<file path="src/rtl/rr_analyzer_pkg.sv">
// rtl/rr_analyzer_pkg.sv - shared constants, FSM states and divider step for rr_analyzer
package rr_analyzer_pkg;

  localparam int FS_HZ = 360;
  localparam int RR_W  = 16;
  localparam int NUM_W = 24;
  localparam int SUM_W = RR_W + 3;

  localparam logic [RR_W-1:0]  RR_MIN    = RR_W'(72);
  localparam logic [RR_W-1:0]  RR_MAX    = RR_W'(1080);
  localparam logic [RR_W-1:0]  QRS_WIDE  = RR_W'(43);
  localparam logic [7:0]       BRADY_BPM = 8'd60;
  localparam logic [7:0]       TACHY_BPM = 8'd100;
  localparam logic [NUM_W-1:0] BPM_NUM   = NUM_W'(60 * FS_HZ);

  typedef enum logic [2:0] {
    IDLE,
    CHECK,
    UPDATE,
    DIVIDE,
    DONE
  } state_t;

  // One restoring-division step: returns {remainder, dividend/quotient shift register}.
  function automatic logic [RR_W+NUM_W-1:0] div_step(input logic [RR_W-1:0]  rem,
                                                     input logic [NUM_W-1:0] dq,
                                                     input logic [RR_W-1:0]  den);
    logic [RR_W:0] shifted;
    shifted = {rem, dq[NUM_W-1]};
    if (shifted >= {1'b0, den})
      div_step = {RR_W'(shifted - {1'b0, den}), dq[NUM_W-2:0], 1'b1};
    else
      div_step = {shifted[RR_W-1:0], dq[NUM_W-2:0], 1'b0};
  endfunction

endpackage

</file>
<file path="src/rtl/rr_div.sv">
// rtl/rr_div.sv - start/done restoring divider, one quotient bit per clock
module rr_div
  import rr_analyzer_pkg::*;
(
  input  logic             clk,
  input  logic             rst,
  input  logic             start,
  input  logic [NUM_W-1:0] num,
  input  logic [RR_W-1:0]  den,
  output logic             done,
  output logic [NUM_W-1:0] quot
);

  logic [RR_W-1:0]         rem;
  logic [RR_W-1:0]         den_q;
  logic [4:0]              cnt;
  logic [RR_W+NUM_W-1:0]   step_first;
  logic [RR_W+NUM_W-1:0]   step_next;

  // The first step runs on the start edge, so 24 steps end one edge earlier.
  assign step_first = div_step('0, num, den);
  assign step_next  = div_step(rem, quot, den_q);

  // Iterate until the step counter drains; done pulses once the last bit lands.
  always_ff @(posedge clk or negedge rst) begin
    if (!rst) begin
      rem   <= '0;
      quot  <= '0;
      den_q <= '0;
      cnt   <= '0;
      done  <= 1'b0;
    end else begin
      done <= 1'b0;
      if (start) begin
        {rem, quot} <= step_first;
        den_q       <= den;
        cnt         <= 5'd23;
      end else if (cnt != 5'd0) begin
        {rem, quot} <= step_next;
        cnt         <= cnt - 5'd1;
        if (cnt == 5'd1)
          done <= 1'b1;
      end
    end
  end

endmodule

</file>
<file path="src/rtl/rr_analyzer.sv">
// rtl/rr_analyzer.sv - R-R interval validation, 8-beat average, BPM and rhythm flags
module rr_analyzer
  import rr_analyzer_pkg::*;
(
  input  logic            clk,
  input  logic            rst,
  input  logic            rr_valid,
  input  logic [RR_W-1:0] rr_int,
  input  logic [RR_W-1:0] qrs_w,
  output logic            busy,
  output logic            hr_valid,
  output logic [7:0]      bpm,
  output logic [RR_W-1:0] rr_avg,
  output logic            brady,
  output logic            tachy,
  output logic            irregular,
  output logic            wide_qrs,
  output logic            artifact,
  output logic            overrun
);

  state_t           state;
  logic             first_seen;
  logic [RR_W-1:0]  rr_q;
  logic [RR_W-1:0]  qrs_q;
  logic [RR_W-1:0]  rr_buf [8];
  logic [2:0]       wp;
  logic [3:0]       fill;
  logic [SUM_W-1:0] sum;
  logic             irr_next;

  logic             warm;
  logic [RR_W-1:0]  diff;
  logic [SUM_W-1:0] sum_next;
  logic             div_start;
  logic [RR_W-1:0]  div_den;
  logic             div_done;
  logic [NUM_W-1:0] quot;
  logic [7:0]       bpm_sat;

  assign busy      = (state != IDLE);
  assign warm      = (fill == 4'd8);
  assign diff      = (rr_q >= rr_avg) ? (rr_q - rr_avg) : (rr_avg - rr_q);
  assign sum_next  = sum - {3'b000, rr_buf[wp]} + {3'b000, rr_q};
  // The divider is launched from UPDATE with the new average so it finishes as DIVIDE ends.
  assign div_start = (state == UPDATE) && (fill >= 4'd7);
  assign div_den   = RR_W'(sum_next >> 3);
  assign bpm_sat   = (|quot[NUM_W-1:8]) ? 8'hff : quot[7:0];

  rr_div u_div (
    .clk   (clk),
    .rst   (rst),
    .start (div_start),
    .num   (BPM_NUM),
    .den   (div_den),
    .done  (div_done),
    .quot  (quot)
  );

  // Beat-processing FSM with registered results and strobes.
  always_ff @(posedge clk or negedge rst) begin
    if (!rst) begin
      state      <= IDLE;
      first_seen <= 1'b0;
      rr_q       <= '0;
      qrs_q      <= '0;
      for (int i = 0; i < 8; i++) rr_buf[i] <= '0;
      wp         <= '0;
      fill       <= '0;
      sum        <= '0;
      irr_next   <= 1'b0;
      hr_valid   <= 1'b0;
      bpm        <= '0;
      rr_avg     <= '0;
      brady      <= 1'b0;
      tachy      <= 1'b0;
      irregular  <= 1'b0;
      wide_qrs   <= 1'b0;
      artifact   <= 1'b0;
      overrun    <= 1'b0;
    end else begin
      hr_valid <= 1'b0;
      artifact <= 1'b0;
      overrun  <= rr_valid && (state != IDLE);
      case (state)
        IDLE: begin
          if (rr_valid) begin
            if (!first_seen) begin
              first_seen <= 1'b1;
            end else begin
              rr_q  <= rr_int;
              qrs_q <= qrs_w;
              state <= CHECK;
            end
          end
        end
        CHECK: begin
          if (rr_q < RR_MIN || rr_q > RR_MAX) begin
            artifact <= 1'b1;
            state    <= IDLE;
          end else begin
            irr_next <= warm && (diff > (rr_avg >> 2));
            state    <= UPDATE;
          end
        end
        UPDATE: begin
          rr_buf[wp] <= rr_q;
          sum        <= sum_next;
          wp         <= wp + 3'd1;
          if (fill != 4'd8)
            fill <= fill + 4'd1;
          state <= (fill >= 4'd7) ? DIVIDE : IDLE;
        end
        DIVIDE: begin
          if (div_done) begin
            bpm       <= bpm_sat;
            rr_avg    <= RR_W'(sum >> 3);
            brady     <= (bpm_sat < BRADY_BPM);
            tachy     <= (bpm_sat > TACHY_BPM);
            irregular <= irr_next;
            wide_qrs  <= (qrs_q > QRS_WIDE);
            hr_valid  <= 1'b1;
            state     <= DONE;
          end
        end
        DONE:    state <= IDLE;
        default: state <= IDLE;
      endcase
    end
  end

endmodule

</file>
<file path="config.mk">
export PLATFORM = ihp-sg13g2
export DESIGN_NAME = rr_analyzer
export DESIGN_NICKNAME = d
export VERILOG_FILES = /design/src/rtl/rr_analyzer_pkg.sv /design/src/rtl/rr_div.sv /design/src/rtl/rr_analyzer.sv
export SDC_FILE = /design/constraint.sdc
export NUM_CORES = 1
export LEC_CHECK = 0
export BUFFER_PORTS_ARGS = -buffer_cell sg13g2_buf_2
export CAP_MARGIN = 20
export CORE_ASPECT_RATIO = 1.75
export CORE_MARGIN = 24
export CORE_UTILIZATION = 67
export DETAILED_ROUTE_END_ITERATION = 8
export PLACE_DENSITY = 0.95
export SLEW_MARGIN = 20
export SYNTH_ARGS = -nofsm -noshare
export SYNTH_HDL_FRONTEND = slang
export SYNTH_SLANG_ARGS = --single-unit
</file>
<file path="constraint.sdc">
create_clock -name clk -period 5.5 [get_ports clk]
set_input_delay 1.1 -clock clk [delete_from_list [all_inputs] [get_ports clk]]
set_output_delay 1.1 -clock clk [all_outputs]
set_load 0.02 [all_outputs]
</file>
==> impl_metrics.csv, run 1 <==
group,metric,value,unit
run_status,status,"complete, no violations",
worst_setup_path,critPathArrivalTime,4.02,ns
global_routing,grt_first_pass_wirelength,113000,um
worst_hold_path,whs_endpoint,"fill[3]$_DFFE_PN0P_",
yosys,syn_inst,2057,
worst_setup_path,path_max_fanout,8,
clock_network,htree_levels,3,
worst_hold_path,hold_start,"fill[3]$_DFFE_PN0P_",
worst_setup_path,crit_chain,"buf_1 -> buf_1 -> mux2_1 -> a22oi_1 -> a21o_1 -> a221oi_1 -> o21ai_1 -> and3_1 -> nor2_1 -> o21ai_1 -> a21oi_2 -> buf_1 -> o21ai_1 -> nand3b_1 -> nor4_2 -> nand4_1 -> o21ai_1",
die,fp.dieArea,0.0723,mm^2
drt,drtPass1Iterations,5,
worst_setup_path,r2r_end,"u_div.quot[0]$_DFFE_PN0P_",
worst_setup_path,cp_common_cell,"o21ai_1",
clock_network,clock_sinks,282,
yosys,synth.avg_cell_area,15.7,um^2
drt,wl_per_cell,35.1,um
yosys,netlist_top_cells_area,"dfrbpq_1 43%, mux2_1 8.4%, o21ai_1 7.5%",
final_layout,num-fill-cells,1854,
placed_design,post-dp-hpwl,51400,um
sta,max-slew-margin-rel,0.803,
final_layout,synthToLayoutAreaGrowth,5.70,%
drt,vias,16913,
clock_network,cts_buffers,45,
final_layout,fin_nets,2135,
power,ir_drop,6.84,mV
final_layout,multi_input_area,0.0157,mm^2
sta,drv_fanout,0,
worst_setup_path,critical_path_buf_inv_count,3,
worst_setup_path,worst_r2r_path_depth,17,
global_routing,grt_max_degree,9,
worst_setup_path,worst_ep_required_time,5.63,ns
placed_design,place_inst,2053,
job,drv_cap,0,
worst_setup_path,startpoint_type,"flop",
placed_design,dpl_worst_slack,1.81,ns
final_layout,n_antenna_cell,0,
global_routing,grt_pass1_vias,15337,
clock_network,insertion_delay,0.27,ns
sta,fin_crit_sh,0.707,
die,die_x,214,um
yosys,ys_ff_latch,282,
drt,ant_nets,0,
global_routing,gr-usage-all-layers,0.135,
sta,setup_tns,0,ns
sta,setup_viol,0,
sta,maxSlewViolCount,0,
sta,tightest_slew,0.493,ns
worst_setup_path,cpPeakStageDelay,0.38,ns
final_layout,layoutNonFillerInstCount,2103,
power,p_total,7.56,mW
drt,drc_errors,0,
placed_design,place.gp.congestion,0.552,
yosys,synth_area,0.0322,mm^2
yosys,synth_cell_types,41,
global_routing,grt_overflow,0,
worst_setup_path,crit_family,"compound AO/OA/AOI/OAI gates",
clock_network,cts_tree,"done",
global_routing,antenna_found_initial,0,
power,p_leak,1120,nW
sta,final.setup.worst_slack,1.61,ns
clock_network,root_buffer,"buf_16",
worst_setup_path,critPathSlowestCell,"o21ai_1",
clock_network,cts_hold_buffers,0,
worst_hold_path,hold_path.class,"reg2reg",
worst_setup_path,crit_type,"reg2reg",
drt,drt_iter0_drc,1945,
worst_setup_path,reg2reg_from,"wp[0]$_DFFE_PN0P_",
die,initial_utilization,0.677,
drt,drt_wl_total,73800,um
die,die-height,338,um
worst_setup_path,worst_setup_path_end_kind,"flop",
clock_network,path_clk_slew,0.03,ns
yosys,synth_warnings,1,
worst_hold_path,hold_depth,1,
worst_setup_path,r2r_slack,1.61,ns
yosys,seq_area_frac_synth,0.429,
power,powerDensity,222,mW/mm^2
final_layout,layout-drive-gt1-share,0.0670,
die,core,0.0476,mm^2
sta,finalClockSkew,0.0128,ns
die,fp-row-count,76,
final_layout,seq_area,0.0138,mm^2
clock_network,cts_resized,0,
die,nWellTaps,0,
sta,fin_crit,3.89,ns
sta,max_freq,257,MHz
yosys,synth_top_area_share,0.429,
placed_design,portBuffers,64,
clock_network,cts_setup_buffers,0,
clock_network,cts_buffer_depth,3,
drt,vias_per_cell,8.04,
sta,rsz0062_at_grt,"no",
yosys,synth_top_area_cell,"dfrbpq_1",
yosys,syn_nets,2092,
die,ios,67,
sta,hold_viol,0,
-- worst max-delay path by stage --
stage / from / to / slack [ns] / cells past startpoint
2_1_floorplan: wp[2]$_DFFE_PN0P_ / u_div.quot[0]$_DFFE_PN0P_ / 2.93 / 20
3_5_place_dp: wp[0]$_DFFE_PN0P_ / u_div.quot[0]$_DFFE_PN0P_ / 1.81 / 17
4_1_cts: wp[0]$_DFFE_PN0P_ / u_div.quot[0]$_DFFE_PN0P_ / 1.72 / 17
5_1_grt: wp[0]$_DFFE_PN0P_ / u_div.quot[0]$_DFFE_PN0P_ / 1.40 / 17
6_report: wp[0]$_DFFE_PN0P_ / u_div.quot[0]$_DFFE_PN0P_ / 1.61 / 17
3_3_place_gp: wp[0]$_DFFE_PN0P_ / u_div.quot[0]$_DFFE_PN0P_ / 2.01 / 16
-- placed cells by master, fill, tap and decap left out, types with 6 or more instances in the layout --
| master | n |
|---|---|
| dfrbpq_1 | 282 |
| nand2_1 | 270 |
| o21ai_1 | 267 |
| buf_1 | 180 |
| mux2_1 | 150 |
| nor2_1 | 115 |
| a21oi_1 | 93 |
| xnor2_1 | 78 |
| inv_1 | 72 |
| buf_2 | 64 |
| nor3_1 | 54 |
| buf_16 | 50 |
| nand2b_1 | 41 |
| nand3_1 | 39 |
| a221oi_1 | 37 |
| and2_1 | 35 |
| a21o_1 | 29 |
| nor2b_1 | 29 |
| xor2_1 | 28 |
| a22oi_1 | 26 |
| nand4_1 | 24 |
| nor4_1 | 24 |
| or2_1 | 21 |
| and3_1 | 17 |
| mux4_1 | 15 |
| or3_1 | 13 |
| or4_1 | 10 |
| and4_1 | 7 |
| a21oi_2 | 7 |
| nand3b_1 | 6 |
-- final cells by class --
type                       instances  share of cell area
multi-input combinational       1453               0.460
sequential                       282               0.406
clock buffer                      50              0.0666
timing repair buffer             244              0.0554
inverter                          74              0.0120
-- cell families (layout without fill, tap and decap cells) --
family / count (synthesis) / after routing / share of synthesized area
mux: 165 / 165 / 0.102
simple gates: 721 / 721 / 0.194
buf+inv: 322 / 368 / 0.0847
flops: 282 / 282 / 0.429
xor+xnor: 106 / 106 / 0.0478
compound gates: 461 / 461 / 0.142
-- report_power, final --
group | switching [mW] | total (mW) | internal, mW
registers | 0.127 | 3.12 | 3.00
logic | 1.52 | 2.47 | 0.944
clock network | 0.646 | 1.97 | 1.32
total | 2.30 | 7.56 | 5.26
-- state kept, by name, indices dropped and copies added, names as in the netlist, 3 cells and up --
| signal | count |
|---|---|
| u_div.quot | 24 |
| u_div.den_q | 16 |
| sum | 19 |
| fill | 4 |
| state | 3 |
| wp | 3 |
| u_div.cnt | 5 |
| u_div.rem | 16 |
| rr_q | 16 |
| bpm | 8 |
| qrs_q | 14 |
| rr_buf | 128 |
| rr_avg | 16 |
-- metrics by stage --
| step | hold WS, ns | area, um^2 | util |
|---|---|---|---|
| after floorplan | 0.260 | 32200 | - |
| after global placement | 0.270 | 31800 | 0.668 |
| after detailed placement | 0.275 | 31800 | 0.668 |
| after CTS | 0.281 | 34100 | 0.716 |
| after global routing | 0.298 | 34100 | 0.716 |
| final | 0.279 | 34100 | 0.716 |
-- worst register-to-register path, stage delays in order, from the launching register on --
cell and delay, ns:
dfrbpq_1 0.31, buf_1 0.27, buf_1 0.35, mux2_1 0.24, a22oi_1 0.16, a21o_1 0.20
a221oi_1 0.19, o21ai_1 0.19, and3_1 0.23, nor2_1 0.09, o21ai_1 0.38, a21oi_2 0.23
buf_1 0.18, o21ai_1 0.12, nand3b_1 0.15, nor4_2 0.17, nand4_1 0.16, o21ai_1 0.11
-- cells in the mapped netlist --
| cell type | n |
|---|---|
| a21o_1 | 29 |
| a21o_2 | 2 |
| a21oi_1 | 93 |
| a21oi_2 | 7 |
| a221oi_1 | 37 |
| a22oi_1 | 26 |
| and2_1 | 35 |
| and3_1 | 17 |
| and4_1 | 7 |
| buf_1 | 180 |
| buf_16 | 5 |
| buf_2 | 42 |
| buf_4 | 10 |
| buf_8 | 11 |
| dfrbpq_1 | 282 |
| inv_1 | 72 |
| inv_2 | 1 |
| inv_4 | 1 |
| mux2_1 | 150 |
| mux4_1 | 15 |
| nand2_1 | 270 |
| nand2_2 | 2 |
| nand2b_1 | 41 |
| nand2b_2 | 1 |
| nand3_1 | 39 |
| nand3b_1 | 6 |
| nand4_1 | 24 |
| nor2_1 | 115 |
| nor2_2 | 2 |
| nor2b_1 | 29 |
| nor2b_2 | 3 |
| nor3_1 | 54 |
| nor3_2 | 4 |
| nor4_1 | 24 |
| nor4_2 | 4 |
| o21ai_1 | 267 |
| or2_1 | 21 |
| or3_1 | 13 |
| or4_1 | 10 |
| xnor2_1 | 78 |
| xor2_1 | 28 |
-- metal layers --
metal | routed length (um) | GRT usage | up-vias
Metal4 | 13200 | 0.0430 | 35
Metal1 | - | - | 7346
Metal3 | 24100 | 0.148 | 1663
Metal2 | 36400 | 0.383 | 7869
Metal5 | 112 | 0 | -
Power figures use the tool's default switching activity.
==> run 2: changes to the inputs <==
--- a/config.mk
+++ b/config.mk
@@ -5,13 +5,14 @@
 export SDC_FILE = /design/constraint.sdc
 export NUM_CORES = 1
 export LEC_CHECK = 0
+export ABC_AREA = 1
 export BUFFER_PORTS_ARGS = -buffer_cell sg13g2_buf_2
 export CAP_MARGIN = 20
 export CORE_ASPECT_RATIO = 1.75
 export CORE_MARGIN = 24
-export CORE_UTILIZATION = 67
+export CORE_UTILIZATION = 56
 export DETAILED_ROUTE_END_ITERATION = 8
-export PLACE_DENSITY = 0.95
+export PLACE_DENSITY = 0.89
 export SLEW_MARGIN = 20
 export SYNTH_ARGS = -nofsm -noshare
 export SYNTH_HDL_FRONTEND = slang
==> constraint.sdc (replaced) <==
create_clock -name clk -period 3.2 [get_ports clk]
set_input_delay 0.64 -clock clk [delete_from_list [all_inputs] [get_ports clk]]
set_output_delay 0.64 -clock clk [all_outputs]
set_load 0.02 [all_outputs]
==> run 2 against run 1 <==
Compared with the run above:
- utilization fell by 8.3 points
- maximum frequency grew 29%
- critical path depth grew 13
- wire length is 26% lower
- hold slack improved by 0.0075 ns
- synthesized cell count decreased by 7.3%
==> impl_metrics.csv, run 2 <==
group,metric,value,unit
yosys,ys.flop_type,"dfrbpq_1",
placed_design,dpl_worst_slack,0.0885,ns
clock_network,cts_buffers,45,
die,fp.dieArea,0.0748,mm^2
yosys,synth_cell_types,35,
global_routing,antenna_found_initial,0,
clock_network,root_buffer,"buf_16",
die,ios,67,
worst_setup_path,path_max_fanout,6,
final_layout,synthToLayoutAreaGrowth,10.7,%
clock_network,cts_tree,"done",
worst_hold_path,hold_path.class,"reg2reg",
final_layout,top_register,"rr_buf",
worst_setup_path,worst_ep_required_time,3.34,ns
job,drv_cap,0,
yosys,synth.avg_cell_area,14.7,um^2
sta,setup_tns,0,ns
worst_setup_path,crit_type,"reg2reg",
worst_setup_path,startpoint_type,"flop",
clock_network,htree_levels,3,
sta,finalClockSkew,0.00690,ns
yosys,synth_top_area_cell,"dfrbpq_1",
clock_network,cts_buffer_depth,3,
final_layout,post-route-util,0.633,
worst_setup_path,r2r_slack,0.19,ns
yosys,synth.area.mux_share,0.0174,
yosys,yosys.area_share.simple,0.222,
worst_setup_path,worst_setup_path_end_kind,"flop",
die,fp-row-count,77,
power,p_leak,1360,nW
drt,vias,13826,
sta,maxSlewViolCount,0,
clock_network,clock_sinks,282,
sta,max_freq,332,MHz
yosys,yosysMostFrequentCell,"nand2_1",
sta,setup_viol,0,
sta,fin_crit,3.01,ns
worst_setup_path,critPathSlowestCell,"dfrbpq_2",
yosys,netlist_top_cells_area,"dfrbpq_1 49%, nand2_1 9.0%, o21ai_1 8.2%",
yosys,synth_warnings,1,
yosys,synth_top_area_share,0.492,
worst_setup_path,cp_common_cell,"nand2_1",
drt,vias_per_cell,6.65,
final_layout,top_regs,"rr_buf x128, u_div.quot x24, sum x19",
die,initial_utilization,0.571,
sta,drv_fanout,0,
final_layout,layout-drive-gt1-share,0.108,
final_layout,final_cell_mix,"345 x nand2_1, 277 x dfrbpq_1, 255 x o21ai_1, 186 x inv_1, 183 x nor2_1",
yosys,syn_inst,1906,
clock_network,path_clk_slew,0.02,ns
global_routing,gr-usage-all-layers,0.0943,
sta,final.setup.worst_slack,0.188,ns
placed_design,post-dp-hpwl,41100,um
power,ir_drop,11.3,mV
final_layout,n_antenna_cell,0,
sta,fin_crit_sh,0.941,
placed_design,place.gp.congestion,0.523,
placed_design,portBuffers,64,
yosys,seq_area_frac_synth,0.492,
drt,drt_iter0_drc,994,
yosys,synthTopCellsByCount,"348 x nand2_1, 282 x dfrbpq_1, 255 x o21ai_1, 187 x inv_1, 184 x nor2_1",
clock_network,insertion_delay,0.26,ns
drt,drtPass1Iterations,5,
power,powerDensity,397,mW/mm^2
worst_setup_path,critPathArrivalTime,3.15,ns
yosys,synth_comb_area_leader,"simple AND/OR/NAND/NOR gates",
yosys,synth_xor_area_frac,0.0387,
global_routing,grt_pass1_vias,12676,
run_status,status,"complete, no violations",
final_layout,largest_register_ffs,128,
sta,whs,0.286,ns
power,p_total,12.4,mW
yosys,synth_compound_area_frac,0.146,
yosys,ys_ff_latch,282,
global_routing,grt_first_pass_wirelength,84700,um
die,core,0.0492,mm^2
worst_setup_path,cpPeakStageDelay,0.21,ns
drt,ant_nets,0,
die,die-height,344,um
final_layout,fin_nets,2110,
drt,drt_wl_total,54300,um
yosys,syn_nets,1941,
drt,wl_per_cell,26.1,um
global_routing,grt_max_degree,9,
yosys,synth_area,0.0281,mm^2
die,die_x,217,um
global_routing,grt_overflow,0,
sta,hold_viol,0,
sta,max-slew-margin-rel,0.836,
final_layout,mostFrequentLayoutCell,"nand2_1",
sta,tightest_slew,0.412,ns
die,nWellTaps,0,
drt,drc_errors,0,
clock_network,cts_hold_buffers,0,
[run 2: kinds of logic after synthesis]
logic type / after synthesis
buf+inv: 317
flops: 282
mux: 27
simple gates: 774
compound gates: 431
xor+xnor: 75
[run 2: path summary, 6_finish.rpt]
path	from	depth (start not counted)	to
worst max-delay path	rr_q[3]$_DFFE_PN0P_	30	irr_next$_DFFE_PN0P_
worst max register to register	rr_q[3]$_DFFE_PN0P_	30	irr_next$_DFFE_PN0P_
min in group asynchronous	rst	2	rr_avg[7]$_DFFE_PN0P_
worst min-delay path	rr_buf[0]$_DFFE_PN0P_	2	rr_buf[0]$_DFFE_PN0P_
worst min register to register	rr_buf[0]$_DFFE_PN0P_	2	rr_buf[0]$_DFFE_PN0P_
max in group asynchronous	rst	5	rr_buf[110]$_DFFE_PN0P_
[run 2: power by group]
group | switching, mW | internal, mW
logic | 2.23 | 1.31
registers | 0.204 | 5.26
clock network | 1.08 | 2.27
[run 2: timing repair]
item                                    4_1_cts  5_1_grt
endpoints found under the setup margin        0       16
setup buffers                                 0       17
resized for setup                             0       20
[run 2: final cells by class]
type	instances	area [um^2]
Multi-Input combinational cell	1307	12000
Sequential cell	282	13800
Timing Repair Buffer	240	1900
Fill cell	2288	18100
Inverter	199	1150
Clock buffer	50	2270
[run 2: metal layers]
layer   GRT usage  vias to the layer above  wire [um]
Metal3      0.108                      727      18300
Metal4     0.0101                        9       5180
Metal1          -                     6754          -
Metal5          0                        -         27
Metal2      0.281                     6336      30900
[run 2: worst max-delay path, delay by kind of cell (launching register included)]
kind / cells / cell delay, ns
xor+xnor: 1 / 0.15
buf+inv: 3 / 0.23
flops: 1 / 0.21
simple gates: 19 / 1.47
compound gates: 7 / 0.82
[run 2: per-stage QoR]
step,instance area [um^2],cells
after floorplan,28100,1906
after global placement,28600,2011
after detailed placement,28600,2011
after CTS,30900,2061
after global routing,31100,2078
final,31100,2078
==> run 3: changes to the inputs <==
--- a/config.mk
+++ b/config.mk
@@ -12,7 +12,7 @@
 export CORE_MARGIN = 24
 export CORE_UTILIZATION = 56
 export DETAILED_ROUTE_END_ITERATION = 8
-export PLACE_DENSITY = 0.89
+export PLACE_DENSITY_LB_ADDON = 0.25
 export SLEW_MARGIN = 20
 export SYNTH_ARGS = -nofsm -noshare
 export SYNTH_HDL_FRONTEND = slang
==> run 3 against run 2 <==
Compared with the run above:
- maximum frequency increased by 1.6%
- final area about the same
- clock power is essentially flat
- combinational power down 3%
- largest power group unchanged
==> impl_metrics.csv, run 3 (same netlist as run 2, synthesis figures left out) <==
group,metric,value,unit
worst_setup_path,r2r_end,"irr_next$_DFFE_PN0P_",
clock_network,path_clk_slew,0.03,ns
final_layout,synthToLayoutAreaGrowth,10.7,%
global_routing,antenna_found_initial,0,
sta,setup_viol,0,
drt,drt_iter0_drc,842,
sta,fin_crit,2.97,ns
drt,metal4_length,2410,um
sta,maxSlewViolCount,0,
drt,wl_metal2,29800,um
worst_setup_path,critical_path_buf_inv_count,3,
clock_network,root_buffer,"buf_16",
drt,dr_wl_metal3,18500,um
final_layout,mostFrequentLayoutCell,"nand2_1",
power,p_leak,1330,nW
global_routing,grt_first_pass_wirelength,80700,um
final_layout,top_regs,"rr_buf x128, u_div.quot x24, sum x19",
global_routing,grt_max_degree,9,
worst_setup_path,critPathSlowestCell,"dfrbpq_1",
drt,vias,13060,
sta,finalClockSkew,0.00602,ns
power,ir_drop,10.5,mV
sta,max-slew-margin-rel,0.842,
clock_network,cts_tree,"done",
drt,ant_nets,0,
worst_setup_path,path_max_fanout,8,
worst_setup_path,startpoint_type,"flop",
sta,drv_fanout,0,
worst_setup_path,worst_ep_required_time,3.35,ns
drt,drtPass1Iterations,5,
final_layout,post-route-util,0.632,
drt,vias_per_cell,6.30,
placed_design,portBuffers,64,
power,p_total,12.2,mW
global_routing,grt_pass1_vias,12450,
placed_design,post-dp-hpwl,39500,um
die,ios,67,
worst_hold_path,hold_start,"first_seen$_DFFE_PN0P_",
worst_setup_path,critPathArrivalTime,3.12,ns
final_layout,top_register,"rr_buf",
placed_design,place_inst,2014,
sta,tightest_slew,0.397,ns
worst_hold_path,hold_depth,1,
worst_setup_path,reg2reg_from,"rr_q[5]$_DFFE_PN0P_",
final_layout,design_area,0.0311,mm^2
die,die_x,217,um
drt,dr.max_layer_used,"Metal5",
drt,drc_errors,0,
worst_setup_path,cpPeakStageDelay,0.25,ns
global_routing,gr-usage-all-layers,0.0895,
worst_hold_path,hold_path.class,"reg2reg",
placed_design,place_area,0.0287,mm^2
job,drv_cap,0,
die,nWellTaps,0,
worst_setup_path,worst_r2r_path_depth,27,
die,core,0.0492,mm^2
worst_setup_path,crit_family,"simple AND/OR/NAND/NOR gates",
clock_network,cts_buffer_depth,3,
die,initial_utilization,0.571,
run_status,status,"complete, no violations",
sta,hold_viol,0,
clock_network,insertion_delay,0.26,ns
power,powerDensity,393,mW/mm^2
worst_setup_path,cp_common_cell,"nand2_1",
drt,drt_wl_total,50700,um
drt,wl_per_cell,24.5,um
final_layout,layout-drive-gt1-share,0.108,
sta,whs,0.288,ns
final_layout,n_antenna_cell,0,
worst_setup_path,r2r_slack,0.23,ns
final_layout,fin_nets,2106,
worst_setup_path,worst_setup_path_end_kind,"flop",
worst_hold_path,whs_endpoint,"first_seen$_DFFE_PN0P_",
die,fp.dieArea,0.0748,mm^2
sta,fin_crit_sh,0.927,
sta,max_freq,337,MHz
final_layout,largest_register_ffs,128,
clock_network,clock_sinks,282,
worst_setup_path,crit_type,"reg2reg",
final_layout,layoutNonFillerInstCount,2074,
clock_network,htree_levels,3,
clock_network,cts_buffers,45,
die,fp-row-count,77,
global_routing,grt_overflow,0,
placed_design,place.gp.congestion,0.502,
final_layout,final_cell_mix,"347 x nand2_1, 277 x dfrbpq_1, 255 x o21ai_1, 187 x inv_1, 183 x nor2_1",
die,die-height,344,um
run 3: cell count changes in the layout (fill, tap and decap cells not counted):
| cell | before | now |
|---|---|---|
| buf_1 | 163 | 155 |
| buf_2 | 76 | 78 |
| buf_8 | 1 | 3 |
| inv_1 | 186 | 187 |
| inv_2 | 4 | 3 |
| nand2_1 | 345 | 347 |
| nand2_2 | 46 | 44 |
| nor2b_1 | 33 | 34 |
| nor2b_2 | 1 | 0 |
| nor3_1 | 14 | 15 |
| nor3_2 | 3 | 2 |
run 3: worst max path at each step:
stage | start | to | slack [ns] | cells after the start
after floorplan | wp[0]$_DFFE_PN0P_ | u_div.quot[0]$_DFFE_PN0P_ | 0.80 | 30
after CTS | wp[0]$_DFFE_PN0P_ | u_div.quot[0]$_DFFE_PN0P_ | 0.10 | 25
after detailed placement | wp[0]$_DFFE_PN0P_ | u_div.quot[0]$_DFFE_PN0P_ | 0.17 | 24
final | rr_q[5]$_DFFE_PN0P_ | irr_next$_DFFE_PN0P_ | 0.23 | 27
after global routing | wp[0]$_DFFE_PN0P_ | u_div.quot[0]$_DFFE_PN0P_ | -0.03 | 29
after global placement | wp[0]$_DFFE_PN0P_ | u_div.quot[0]$_DFFE_PN0P_ | 0.19 | 24
run 3: cell type report:
class	count	area, um^2
Multi-Input combinational cell	1307	12000
Sequential cell	282	13800
Inverter	199	1140
Timing Repair Buffer	236	1900
Clock buffer	50	2270
Fill cell	2451	18100
run 3: metrics by stage:
step,worst slack (ns),setup TNS (ns)
global placement,0.186,0
finish,0.234,0
detailed placement,0.175,0
floorplan,0.796,0
global route,-0.0311,-0.0319
CTS,0.105,0
run 3: report_power, final:
group / total (mW) / internal (mW) / switching [mW]
Sequential: 5.46 / 5.26 / 0.195
Combinational: 3.44 / 1.28 / 2.16
Clock: 3.33 / 2.27 / 1.06
run 3: repair_timing:
action	in CTS	in global routing
gates resized for setup	0	15
setup endpoints to repair	0	20
hold buffers	0	0
setup buffers	0	10
run 3: per-layer routing:
layer   track usage  vias up
Metal1            -     6746
Metal2        0.259     5937
Metal3        0.116      373
Metal4     0.000590        4
Metal5            0        -
